[src/rtl/gpi_pkg.sv]
// gpi_pkg: register offsets, register enum and APB data width shared by the GPI peripheral.
package gpi_pkg;

    localparam int APB_DW = 32;

    localparam logic [2:0] GPI_CR   = 3'd0;
    localparam logic [2:0] GPI_IDR  = 3'd1;
    localparam logic [2:0] GPI_IER  = 3'd2;
    localparam logic [2:0] GPI_EDGE = 3'd3;
    localparam logic [2:0] GPI_ISR  = 3'd4;

    typedef enum logic [2:0] {
        REG_CR   = GPI_CR,
        REG_IDR  = GPI_IDR,
        REG_IER  = GPI_IER,
        REG_EDGE = GPI_EDGE,
        REG_ISR  = GPI_ISR
    } gpi_reg_e;

endpackage

[src/rtl/gpi_in_cond.sv]
// gpi_in_cond: one-pin conditioner (synchroniser, debounce when GPI_DEBOUNCE_EN is defined, edge outputs).
module gpi_in_cond #(
    parameter int SYNC_STAGES = 2,
    parameter int DB_LEN      = 4
) (
    input  logic clk,
    input  logic rst_n,
    input  logic pin,
    output logic filt,
    output logic prev,
    output logic rise,
    output logic fall
);

    logic [SYNC_STAGES-1:0] sr;
    logic                   sync;

    // shift the asynchronous pin through the synchroniser chain
    always_ff @(posedge clk or negedge rst_n) begin
        if (!rst_n) sr <= '0;
        else        sr <= {sr[SYNC_STAGES-2:0], pin};
    end

    assign sync = sr[SYNC_STAGES-1];

`ifdef GPI_DEBOUNCE_EN
    localparam int CW = $clog2(DB_LEN + 1);

    logic [CW-1:0] cnt;

    // accept the new level only after DB_LEN consecutive cycles of disagreement
    always_ff @(posedge clk or negedge rst_n) begin
        if (!rst_n) begin
            filt <= 1'b0;
            cnt  <= '0;
        end else if (sync == filt) begin
            cnt  <= '0;
        end else if (cnt == CW'(DB_LEN - 1)) begin
            filt <= sync;
            cnt  <= '0;
        end else begin
            cnt  <= cnt + 1'b1;
        end
    end
`else
    assign filt = sync;
`endif

    // prev follows filt every cycle so enabling a pin never fakes an edge
    always_ff @(posedge clk or negedge rst_n) begin
        if (!rst_n) prev <= 1'b0;
        else        prev <= filt;
    end

    assign rise = filt & ~prev;
    assign fall = ~filt & prev;

endmodule

[src/rtl/apb_gpi_irq.sv]
// apb_gpi_irq: APB3 general-purpose input block with edge interrupts; GPI_DEBOUNCE_EN adds per-pin debounce.
module apb_gpi_irq
    import gpi_pkg::*;
#(
    parameter int WIDTH       = 8,
    parameter int SYNC_STAGES = 2,
    parameter int DB_LEN      = 4
) (
    input  logic              PCLK,
    input  logic              PRESET,
    input  logic [4:0]        PADDR,
    input  logic              PWRITE,
    input  logic              PENABLE,
    input  logic [31:0]       PWDATA,
    input  logic              PSEL,
    output logic [31:0]       PRDATA,
    output logic              PREADY,
    input  logic [WIDTH-1:0]  gpi,
    output logic              irq
);

    logic [WIDTH-1:0]  cr, ier, edge_sel, isr;
    logic [WIDTH-1:0]  filt, prev, rise, fall, hit, w1c, wdata;
    logic [2:0]        off;
    logic              access, wr;
    logic [APB_DW-1:0] rdata;
    logic              unused_ok;

    for (genvar i = 0; i < WIDTH; i++) begin : g_pin
        gpi_in_cond #(
            .SYNC_STAGES (SYNC_STAGES),
            .DB_LEN      (DB_LEN)
        ) u_cond (
            .clk   (PCLK),
            .rst_n (PRESET),
            .pin   (gpi[i]),
            .filt  (filt[i]),
            .prev  (prev[i]),
            .rise  (rise[i]),
            .fall  (fall[i])
        );
    end

    assign unused_ok = ^{PADDR[1:0], PWDATA, prev};
    assign off       = PADDR[4:2];
    assign wdata     = PWDATA[WIDTH-1:0];
    assign access    = PSEL & PENABLE & ~PREADY;
    assign wr        = access & PWRITE;
    assign hit       = cr & ((edge_sel & fall) | (~edge_sel & rise));
    assign w1c       = (wr && off == GPI_ISR) ? wdata : '0;
    assign irq       = |(isr & ier);

    // read mux; unmapped offsets and bits above WIDTH read as zero
    always_comb begin
        rdata = '0;
        rdata[WIDTH-1:0] = off == GPI_CR   ? cr :
                           off == GPI_IDR  ? filt & cr :
                           off == GPI_IER  ? ier :
                           off == GPI_EDGE ? edge_sel :
                           off == GPI_ISR  ? isr : '0;
    end

    // one-wait-state APB handshake, register writes and sticky status with set priority
    always_ff @(posedge PCLK or negedge PRESET) begin
        if (!PRESET) begin
            PREADY   <= 1'b0;
            PRDATA   <= '0;
            cr       <= '0;
            ier      <= '0;
            edge_sel <= '0;
            isr      <= '0;
        end else begin
            PREADY <= access;
            if (access && !PWRITE)       PRDATA   <= rdata;
            if (wr && off == GPI_CR)     cr       <= wdata;
            if (wr && off == GPI_IER)    ier      <= wdata;
            if (wr && off == GPI_EDGE)   edge_sel <= wdata;
            isr <= (isr & ~w1c) | hit;
        end
    end

endmodule

[config.mk]
export PLATFORM = asap7
export DESIGN_NAME = apb_gpi_irq
export DESIGN_NICKNAME = d
export VERILOG_FILES = /design/src/rtl/gpi_pkg.sv /design/src/rtl/gpi_in_cond.sv /design/src/rtl/apb_gpi_irq.sv
export SDC_FILE = /design/constraint.sdc
export NUM_CORES = 1
export LEC_CHECK = 0
export BUFFER_PORTS_ARGS = -buffer_cell BUFx3_ASAP7_75t_R
export CAP_MARGIN = 20
export CORE_ASPECT_RATIO = 1.1
export CORE_MARGIN = 1.2
export CORE_UTILIZATION = 30
export CORNER = TC
export CTS_CLUSTER_SIZE = 14
export DETAILED_ROUTE_END_ITERATION = 8
export GPL_TIMING_DRIVEN = 0
export PLACE_DENSITY = 0.5
export SETUP_SLACK_MARGIN = 30.0
export SYNTH_ARGS = -nofsm -noshare
export SYNTH_HDL_FRONTEND = slang
export SYNTH_SLANG_ARGS = --single-unit
[constraint.sdc]
# times in ps, capacitances in fF
create_clock -name PCLK -period 230 [get_ports PCLK]
set_input_delay 23 -clock PCLK [delete_from_list [all_inputs] [get_ports PCLK]]
set_output_delay 23 -clock PCLK [all_outputs]
set_load 3 [all_outputs]
==> results of run 1 <==
## final cells by class
cell class                      instances  area share (%)
Sequential cell                        65           37.99
Multi-Input combinational cell        158           26.60
Timing Repair Buffer                  106           14.39
Tie cell                               89           6.003
Buffer                                 36           5.216
Tap cell                               94           4.227
Clock buffer                           15           2.765
Inverter                               38           2.698
Clock inverter                          1          0.1124
## cells in the final DEF (no fill, tap or decap), types with 5 or more instances in the layout
master       instances
OR3x1                9
TIELOx1             24
OAI22x1              7
BUFx2               79
OA21x2              16
NAND2x2             10
AO21x1              30
DFFASRHQNx1         65
OR4x1                6
BUFx4               10
TIEHIx1             65
NOR2x2               7
NOR2x1               6
INVx1               35
AND3x1               5
BUFx6f              12
OR2x2                7
NAND2x1             13
AOI22x1              5
BUFx3               48
## stage by stage
stage | worst slack [ps] | area, sq um | hold slack (ps)
floorplan | -0.8475 | 49.81 | 1.837
global placement | -9.752 | 55.43 | 27.04
detailed placement | -10.14 | 55.43 | 27.10
CTS | -8.157 | 63.19 | 0.8646
global route | -16.78 | 64.85 | 0.9026
finish | -10.93 | 64.85 | 3.942
## logic make-up (layout without fill, tap and decap cells)
kind of cell / after synthesis / count (layout) / share of synthesized area [%]
AOI/OAI and AO/OA: 80 / 80 / 19.14
buffers and inverters: 74 / 196 / 10.72
DFF: 65 / 65 / 53.92
other: 2 / 89 / 0.1914
and+or+nand+nor: 78 / 78 / 16.02
## power by group
group / internal, mW / switching [mW] / total [mW]
combinational: 0.131 / 0.108 / 0.239
clock: 0.142 / 0.118 / 0.260
sequential: 0.344 / 0.0460 / 0.390
## what timing repair did
action,in CTS,in global routing
gates resized for setup,9,21
pin swaps,7,6
hold buffers,46,3
setup buffers,20,2
endpoints found under the hold margin,62,3
cloned,2,0
endpoints found under the setup margin,42,42
## metal layers
metal	global-route usage [%]	vias to the layer above	wire length, microns
M2	13.19	1973	400
M6	0	0	0
M4	1.939	49	75
M1	-	1300	-
M3	13.77	153	567
M7	0	-	0
M5	2.665	0	41
## worst max path at each step
stage / slack [ps] / endpoint / start / cells past startpoint
6_report: -11 / edge_sel[5]$_DFFE_PN0P_ / PREADY$_DFF_PN0_ / 6
4_1_cts: -8 / irq / isr[4]$_DFF_PN0_ / 3
3_5_place_dp: -10 / ier[5]$_DFFE_PN0P_ / PREADY$_DFF_PN0_ / 6
2_1_floorplan: -0.8 / ier[5]$_DFFE_PN0P_ / PREADY$_DFF_PN0_ / 6
3_3_place_gp: -10 / ier[5]$_DFFE_PN0P_ / PREADY$_DFF_PN0_ / 6
5_1_grt: -17 / irq / isr[1]$_DFF_PN0_ / 3
## registers in the layout (all words and copies together) (netlist names)
register           count
ier                    8
cr                     8
edge_sel               8
PRDATA                 8
g_pin.u_cond.prev      8
PREADY                 1
isr                    8
g_pin.u_cond.sr       16
## worst min-delay path, stage by stage
cell    delay, ps
BUFx2          15
BUFx3          20
OA21x2         24
==> impl_metrics.ini, run 1 <==
[status]
status = finished, violations left
violations = setup timing

[worst_setup_path]
worst_ep_required_time_ps = 288
r2r_slack_ps = -11
timing.rr.end = edge_sel[5]$_DFFE_PN0P_
path_buf_inv = 2
crit_slowest_cell = DFFASRHQNx1
worstPathArrival_ps = 299
crit_fanout = 5
endpoint_kind = flip-flop
critPathLaunchType = flip-flop
cp_top_family = simple AND/OR/NAND/NOR gates
path_class = reg2reg
reg2regPathDepth = 6
slowest_delay_ps = 75
cp_cell_sequence = AND4x1 -> AND3x1 -> BUFx6f -> BUFx12f -> NOR2x2 -> AO21x2
reg2reg_from = PREADY$_DFF_PN0_

[sta]
period_share_pct = 104.8
setup_viol = 22
maxSlewViolCount = 0
finalCriticalPeriod_ps = 240.9
relSlewSlack_pct = 37.36
setup_tns_ps = -127.3
fmax_mhz = 4151
tightest_slew_ps = 200.5
fin_ws_ps = -10.93
hold_viol = 0
rsz0062_at_grt = true
clock_skew_ps = 3.906

[min_path]
hp-start = PWDATA[5]
whs_path_depth = 3
hp-class = in2reg
min_to = cr[5]$_DFFE_PN0P_

[logic_synthesis]
ys_types = 32
synth_area_sq_um = 45.69
postSynthAreaPerCell_sq_um = 0.1528
yosys.area.top_type_share_pct = 53.92
synth_warnings = 1
synthTopCellsByArea = DFFASRHQNx1 (54%), AO21x1 (5.7%), BUFx2 (4.6%)
ys_async_sr_fraction_pct = 100.0
synth_area_leader_cell = DFFASRHQNx1
ys_seq_area_share_pct = 53.92
netlist_top_cells_count = DFFASRHQNx1 (65), INVx1 (35), AO21x1 (30)
synth-seq-cells = 65
ys.flop_type = DFFASRHQNx1
syn-instance-count = 299
yosysMostFrequentCell = DFFASRHQNx1

[finish]
final_cells = 602
fill_cells = 828
multi_input_area_sq_um = 17.25
final_util_pct = 43.61
insertedDiodeCount = 0
area_growth_pct = 41.93
fin_nets = 553
seq_area_sq_um = 24.64
drive_gt1_share_pct = 44.29

[clocking]
cts_buffer_depth = 2
worstSkewPairLatency_ps = 62
root_buffer = BUFx4
numCtsBuffers = 9
clk_pin_slew_ps = 21
cts_sinks = 65
h-tree-depth = 3
cts_tree = built

[floorplan]
die_w_microns = 14.17
rows = 47
core_region_area_sq_um = 148.7
io_pins = 84
start_util_pct = 30.73
die_h_microns = 15.34
die-area_sq_um = 217.4

[detailed_routing]
via_count = 3475
drt_iter0_drc = 88
drc = 0
wirelength_microns = 1085
firstDrtPassIters = 2
wire_per_inst_microns = 1.802
ant_nets = 0
vias_per_cell = 5.772

[pwr]
leakage_nw = 52.00
cellPowerDensity_nw_per_um2 = 13710
vdd_ir_drop_max_mv = 2.578
finalPower_mw = 0.8893

[flow_run]
drv_cap = 0

[place]
placedCellCount = 513
dp_hpwl_microns = 718.5
gpl.final_weighted_congestion = 0.5389
port_buffers = 33

[global_routing]
grt_start_max_net_pins = 66
grt_pass1_wl_microns = 1719
grtUsageTotal_pct = 6.491
grt_pass1_vias = 3357
overflow = 0
(Power assumes the default switching activity.)
==> inputs of run 2 (changes only) <==
--- a/config.mk
+++ b/config.mk
@@ -15,6 +15,7 @@
 export DETAILED_ROUTE_END_ITERATION = 8
 export GPL_TIMING_DRIVEN = 0
 export PLACE_DENSITY = 0.5
+export RECOVER_POWER = 25
 export SETUP_SLACK_MARGIN = 30.0
 export SYNTH_ARGS = -nofsm -noshare
 export SYNTH_HDL_FRONTEND = slang
==> run 2 against run 1 <==
  * The flow still finishes with violations (setup timing)
  * Sequential power about the same
  * Combinational power about the same
  * Sequential share of layout area up 0.077 points
  * Cell count unchanged
  * Critical endpoint unchanged
  * Largest power group unchanged
  * Highest routed layer unchanged
==> impl_metrics.ini, run 2 (same netlist as run 1, synthesis figures left out) <==
[worst_setup_path]
endpoint_kind = flip-flop
path_buf_inv = 2
crit_slowest_cell = DFFASRHQNx1
worst_ep_required_time_ps = 288
path_class = reg2reg
worstPathArrival_ps = 299
critPathLaunchType = flip-flop
cp_cell_sequence = AND4x1 -> AND3x1 -> BUFx6f -> BUFx12f -> NOR2x2 -> AO21x2
slowest_delay_ps = 75
cp_top_family = simple AND/OR/NAND/NOR gates
crit_fanout = 5

[sta]
rsz0062_at_grt = true
fin_ws_ps = -10.95
fin_hold_ws_ps = 3.955
period_share_pct = 104.8
setup_viol = 22
finalCriticalPeriod_ps = 241.0
maxSlewViolCount = 0
relSlewSlack_pct = 9.928
fmax_mhz = 4150
clock_skew_ps = 3.906
hold_viol = 0
tightest_slew_ps = 288.2

[pwr]
vdd_ir_drop_max_mv = 2.579
cellPowerDensity_nw_per_um2 = 13730
leakage_nw = 51.70

[finish]
final_common_cell = BUFx2
final_cell_mix = BUFx2 (88), DFFASRHQNx1 (65), TIEHIx1 (65)
design_area_sq_um = 64.72
fill_cells = 834
final_cells = 602
regMostFlops = g_pin.u_cond.sr
drive_gt1_share_pct = 44.29
fin_nets = 553
insertedDiodeCount = 0
largest_reg_flops = 16
area_growth_pct = 41.64

[detailed_routing]
ant_nets = 0
vias_per_cell = 5.766
wire_per_inst_microns = 1.802
via_count = 3471
wirelength_microns = 1085
firstDrtPassIters = 2
drc = 0
drt_iter0_drc = 100

[place]
gpl.final_weighted_congestion = 0.5389
dp_hpwl_microns = 718.5
placedCellCount = 513
dpl_cell_area_sq_um = 55.43
port_buffers = 33

[status]
violations = setup timing
status = finished, violations left

[floorplan]
die-area_sq_um = 217.4
die_h_microns = 15.34
core_region_area_sq_um = 148.7
rows = 47
start_util_pct = 30.73
die_w_microns = 14.17
io_pins = 84

[clocking]
clk_pin_slew_ps = 21
worstSkewPairLatency_ps = 62
cts_sinks = 65
h-tree-depth = 3
root_buffer = BUFx4
cts_tree = built
numCtsBuffers = 9
cts_buffer_depth = 2

[flow_run]
drv_cap = 0

[global_routing]
grt_start_max_net_pins = 66
grt_pass1_wl_microns = 1719
overflow = 0
grtUsageTotal_pct = 6.491
grt_pass1_vias = 3357

[min_path]
hp-class = in2reg
[run 2: changes by cell type in the layout (fill, tap and decap cells not counted)]
| cell | previous run | this run |
|---|---|---|
| BUFx3 | 48 | 39 |
| BUFx2 | 79 | 88 |
[run 2: stage by stage]
stage / util [%] / setup WS, ps / TNS [ps] / power [mW]
6_report: 43.52 / -10.95 / -127.5 / 0.8885
2_1_floorplan: - / -0.8475 / -1.420 / 0.5412
3_5_place_dp: 37.28 / -10.14 / -65.74 / 0.5931
3_3_place_gp: 37.28 / -9.752 / -50.64 / 0.5916
4_1_cts: 42.49 / -8.157 / -86.61 / 0.8798
5_1_grt: 43.52 / -16.78 / -242.5 / 0.9210
[run 2: path summary, 6_finish.rpt]
| check | from | end | slack, ps | cells after the start |
|---|---|---|---|---|
| max in group asynchronous | PRESET | edge_sel[5]$_DFFE_PN0P_ | 141 | 2 |
| max reg2reg | PREADY$_DFF_PN0_ | edge_sel[5]$_DFFE_PN0P_ | -11 | 6 |
| min | PWDATA[5] | cr[5]$_DFFE_PN0P_ | 4 | 3 |
| max | PREADY$_DFF_PN0_ | edge_sel[5]$_DFFE_PN0P_ | -11 | 6 |
| min reg2reg | g_pin[2].u_cond.sr[0]$_DFF_PN0_ | g_pin[2].u_cond.sr[1]$_DFF_PN0_ | 46 | 1 |
| min in group asynchronous | PRESET | g_pin[7].u_cond.sr[0]$_DFF_PN0_ | 37 | 2 |
[run 2: per-layer routing]
layer / global-route usage [%] / up-vias / wire length, microns
M7: 0 / - / 0
M6: 0 / 0 / 0
M5: 2.665 / 0 / 41
M4: 1.939 / 49 / 75
M3: 13.77 / 153 / 567
M2: 13.19 / 1969 / 400
M1: - / 1300 / -
[run 2: report_power, final]
part	total, mW	internal (mW)	switching (mW)
Combinational	0.238	0.130	0.108
Sequential	0.391	0.345	0.0460
Clock	0.260	0.142	0.118
Total	0.888	0.616	0.272
[run 2: layout make-up]
class | count | area, sq um | area share [%]
Sequential cell | 65 | 24.64 | 38.07
Multi-Input combinational cell | 158 | 17.25 | 26.65
Timing Repair Buffer | 106 | 9.200 | 14.21
Tie cell | 89 | 3.893 | 6.015
Buffer | 36 | 3.383 | 5.226
Tap cell | 94 | 2.741 | 4.235
Clock buffer | 15 | 1.793 | 2.771
Inverter | 38 | 1.750 | 2.703
Clock inverter | 1 | 0.07290 | 0.1126
[run 2: timing repair]
action / CTS / global route
setup buffers: 20 / 2
resized for setup: 9 / 21
cloned: 2 / 0
hold buffers: 46 / 3
hold endpoints to repair: 62 / 3
pin swaps: 7 / 6
endpoints found under the setup margin: 42 / 42
[run 2: worst register-to-register path: stages (launching register included)]
cell and delay (ps):
DFFASRHQNx1 75, AND4x1 45, AND3x1 31, BUFx6f 23
BUFx12f 24, NOR2x2 12, AO21x2 26
==> inputs of run 3 (changes only) <==
--- a/config.mk
+++ b/config.mk
@@ -16,7 +16,6 @@
 export GPL_TIMING_DRIVEN = 0
 export PLACE_DENSITY = 0.5
 export RECOVER_POWER = 25
-export SETUP_SLACK_MARGIN = 30.0
 export SYNTH_ARGS = -nofsm -noshare
 export SYNTH_HDL_FRONTEND = slang
 export SYNTH_SLANG_ARGS = --single-unit
==> run 3 against run 2 <==
  * The flow finishes with violations (slew limit, setup timing)
  * Sequential share of layout area increased by 0.66 points
  * Design area decreased by 1.7%
  * Critical path type is now reg2out
  * Wire length decreased by 1.5%
  * Via count decreased by 2.0%
  * Clock skew decreased by 0.34 ps
  * Sequential power about the same
  * Critical endpoint is now irq
  * Maximum frequency decreased by 1.1%
  * Hold slack improved by 2.2 ps
  * Flip-flop and latch count unchanged
  * Cell count decreased by 1.3%
  * Clock power increased by 7%
  * Global-route usage about the same
==> impl_metrics.ini, run 3 (same netlist as run 1, synthesis figures left out) <==
[status]
status = finished, violations left
violations = slew limit, setup timing

[worst_setup_path]
endpoint_kind = primary output
cp_cell_sequence = OAI22x1 -> OR4x1 -> BUFx3
worst_ep_required_time_ps = 207
path_class = reg2out
critPathLaunchType = flip-flop
crit_slowest_cell = DFFASRHQNx1
crit_fanout = 3
slowest_delay_ps = 72
worstPathArrival_ps = 221

[floorplan]
die-area_sq_um = 217.4
core_region_area_sq_um = 148.7
io_pins = 84
rows = 47
die_w_microns = 14.17
die_h_microns = 15.34
start_util_pct = 30.73

[clocking]
cts_sinks = 65
clk_pin_slew_ps = 21
cts_buffer_depth = 2
worstSkewPairLatency_ps = 63
root_buffer = BUFx4
h-tree-depth = 3
cts_tree = built
numCtsBuffers = 9

[pwr]
finalPower_mw = 0.8973
combPwrFrac_pct = 25.3
power_frac_clock_pct = 31.1
vdd_ir_drop_max_mv = 2.989
cellPowerDensity_nw_per_um2 = 14110
p_sw_share_pct = 29.85
seq_power_share_pct = 43.7
p_int_mw = 0.6295
leakage_nw = 50.15
power_switching_mw = 0.2678

[finish]
final_common_cell = BUFx2
final_cell_mix = BUFx2 (85), DFFASRHQNx1 (65), TIEHIx1 (65)
largest_reg_flops = 16
fin_nets = 546
drive_gt1_share_pct = 41.80
area_growth_pct = 39.21
insertedDiodeCount = 0
regMostFlops = g_pin.u_cond.sr

[sta]
clock_skew_ps = 3.567
fin_ws_ps = -13.75
tightest_slew_ps = 321.7
setup_viol = 18
relSlewSlack_pct = -0.5284
period_share_pct = 106.0
rsz0062_at_grt = true
hold_viol = 0
finalCriticalPeriod_ps = 243.8
fmax_mhz = 4102
maxSlewViolCount = 8

[detailed_routing]
wirelength_microns = 1069
drc = 0
wire_per_inst_microns = 1.800
firstDrtPassIters = 3
drt_iter0_drc = 104
via_count = 3402
vias_per_cell = 5.727
ant_nets = 0

[global_routing]
grt_start_max_net_pins = 66
overflow = 0
grtUsageTotal_pct = 6.443
grt_pass1_vias = 3367
grt_pass1_wl_microns = 1696

[min_path]
hp-class = in2reg

[place]
gpl.final_weighted_congestion = 0.5607
dp_slack_ps = -11.40
dp_hpwl_microns = 712
port_buffers = 33

[flow_run]
drv_cap = 0
run 3: changes by cell type in the layout (fill, tap and decap cells not counted), sizes merged:
cell  previous run  this run
BUF            157       150
INV             39        38
run 3: power by group through the flow:
stage | logic [mW] | registers, mW | clock network [mW]
global route | 0.239 | 0.396 | 0.296
global placement | 0.190 | 0.399 | 0
detailed placement | 0.191 | 0.400 | 0
finish | 0.227 | 0.392 | 0.279
CTS | 0.218 | 0.390 | 0.285
floorplan | 0.147 | 0.392 | 0
run 3: worst max-delay path, delay by kind of cell (launching register included):
family,cells,cell delay (ps)
buffers and inverters,1,24
flip-flops,1,72
AND/OR/NAND/NOR,1,42
AO/OA/AOI/OAI,1,20
run 3: repair_timing:
action	CTS	global route
gates cloned	1	0
hold buffers	44	3
gates resized for setup	11	12
setup buffers	14	5
pin swaps	6	7
hold endpoints to repair	74	6
setup endpoints to repair	22	31
run 3: final cells by class:
class / instances / area, sq um
Fill cell: 822 / 85.09
Tie cell: 89 / 3.893
Multi-Input combinational cell: 158 / 16.71
Clock buffer: 15 / 1.983
Sequential cell: 65 / 24.64
Buffer: 35 / 3.237
Tap cell: 94 / 2.741
Inverter: 38 / 1.720
Timing Repair Buffer: 100 / 8.690
run 3: through the flow:
step | instances | hold WS, ps | setup TNS [ps] | cell area [sq um] | util, %
floorplan | 386 | 1.837 | -1.602 | 49.50 | -
global placement | 513 | 27.05 | -71.71 | 55.13 | 37.07
detailed placement | 513 | 27.10 | -88.71 | 55.13 | 37.07
CTS | 586 | 0.05814 | -113.1 | 62.40 | 41.96
global route | 594 | 2.396 | -205.7 | 63.61 | 42.78
finish | 594 | 6.157 | -114.1 | 63.61 | 42.78
run 3: layer usage:
| metal | GRT usage, % | vias to the layer above | wire length (microns) |
|---|---|---|---|
| M1 | - | 1285 | - |
| M6 | 0 | 0 | 0 |
| M5 | 2.781 | 0 | 48 |
| M3 | 13.38 | 142 | 543 |
| M4 | 1.773 | 51 | 57 |
| M7 | 0 | - | 0 |
| M2 | 13.46 | 1924 | 419 |
run 3: worst paths after layout:
kind                                                 startpoint                               to  slack (ps)  cells after the start
worst max-delay path                           isr[0]$_DFF_PN0_                              irq         -14                      3
min in group asynchronous                                PRESET  g_pin[4].u_cond.sr[0]$_DFF_PN0_          27                      2
worst min register to register  g_pin[5].u_cond.sr[0]$_DFF_PN0_  g_pin[5].u_cond.sr[1]$_DFF_PN0_          44                      1
worst min-delay path                                       PSEL                 PREADY$_DFF_PN0_           6                      4
worst max register to register                 PREADY$_DFF_PN0_               ier[6]$_DFFE_PN0P_         -11                      6
max in group asynchronous                                PRESET          edge_sel[1]$_DFFE_PN0P_         124                      2
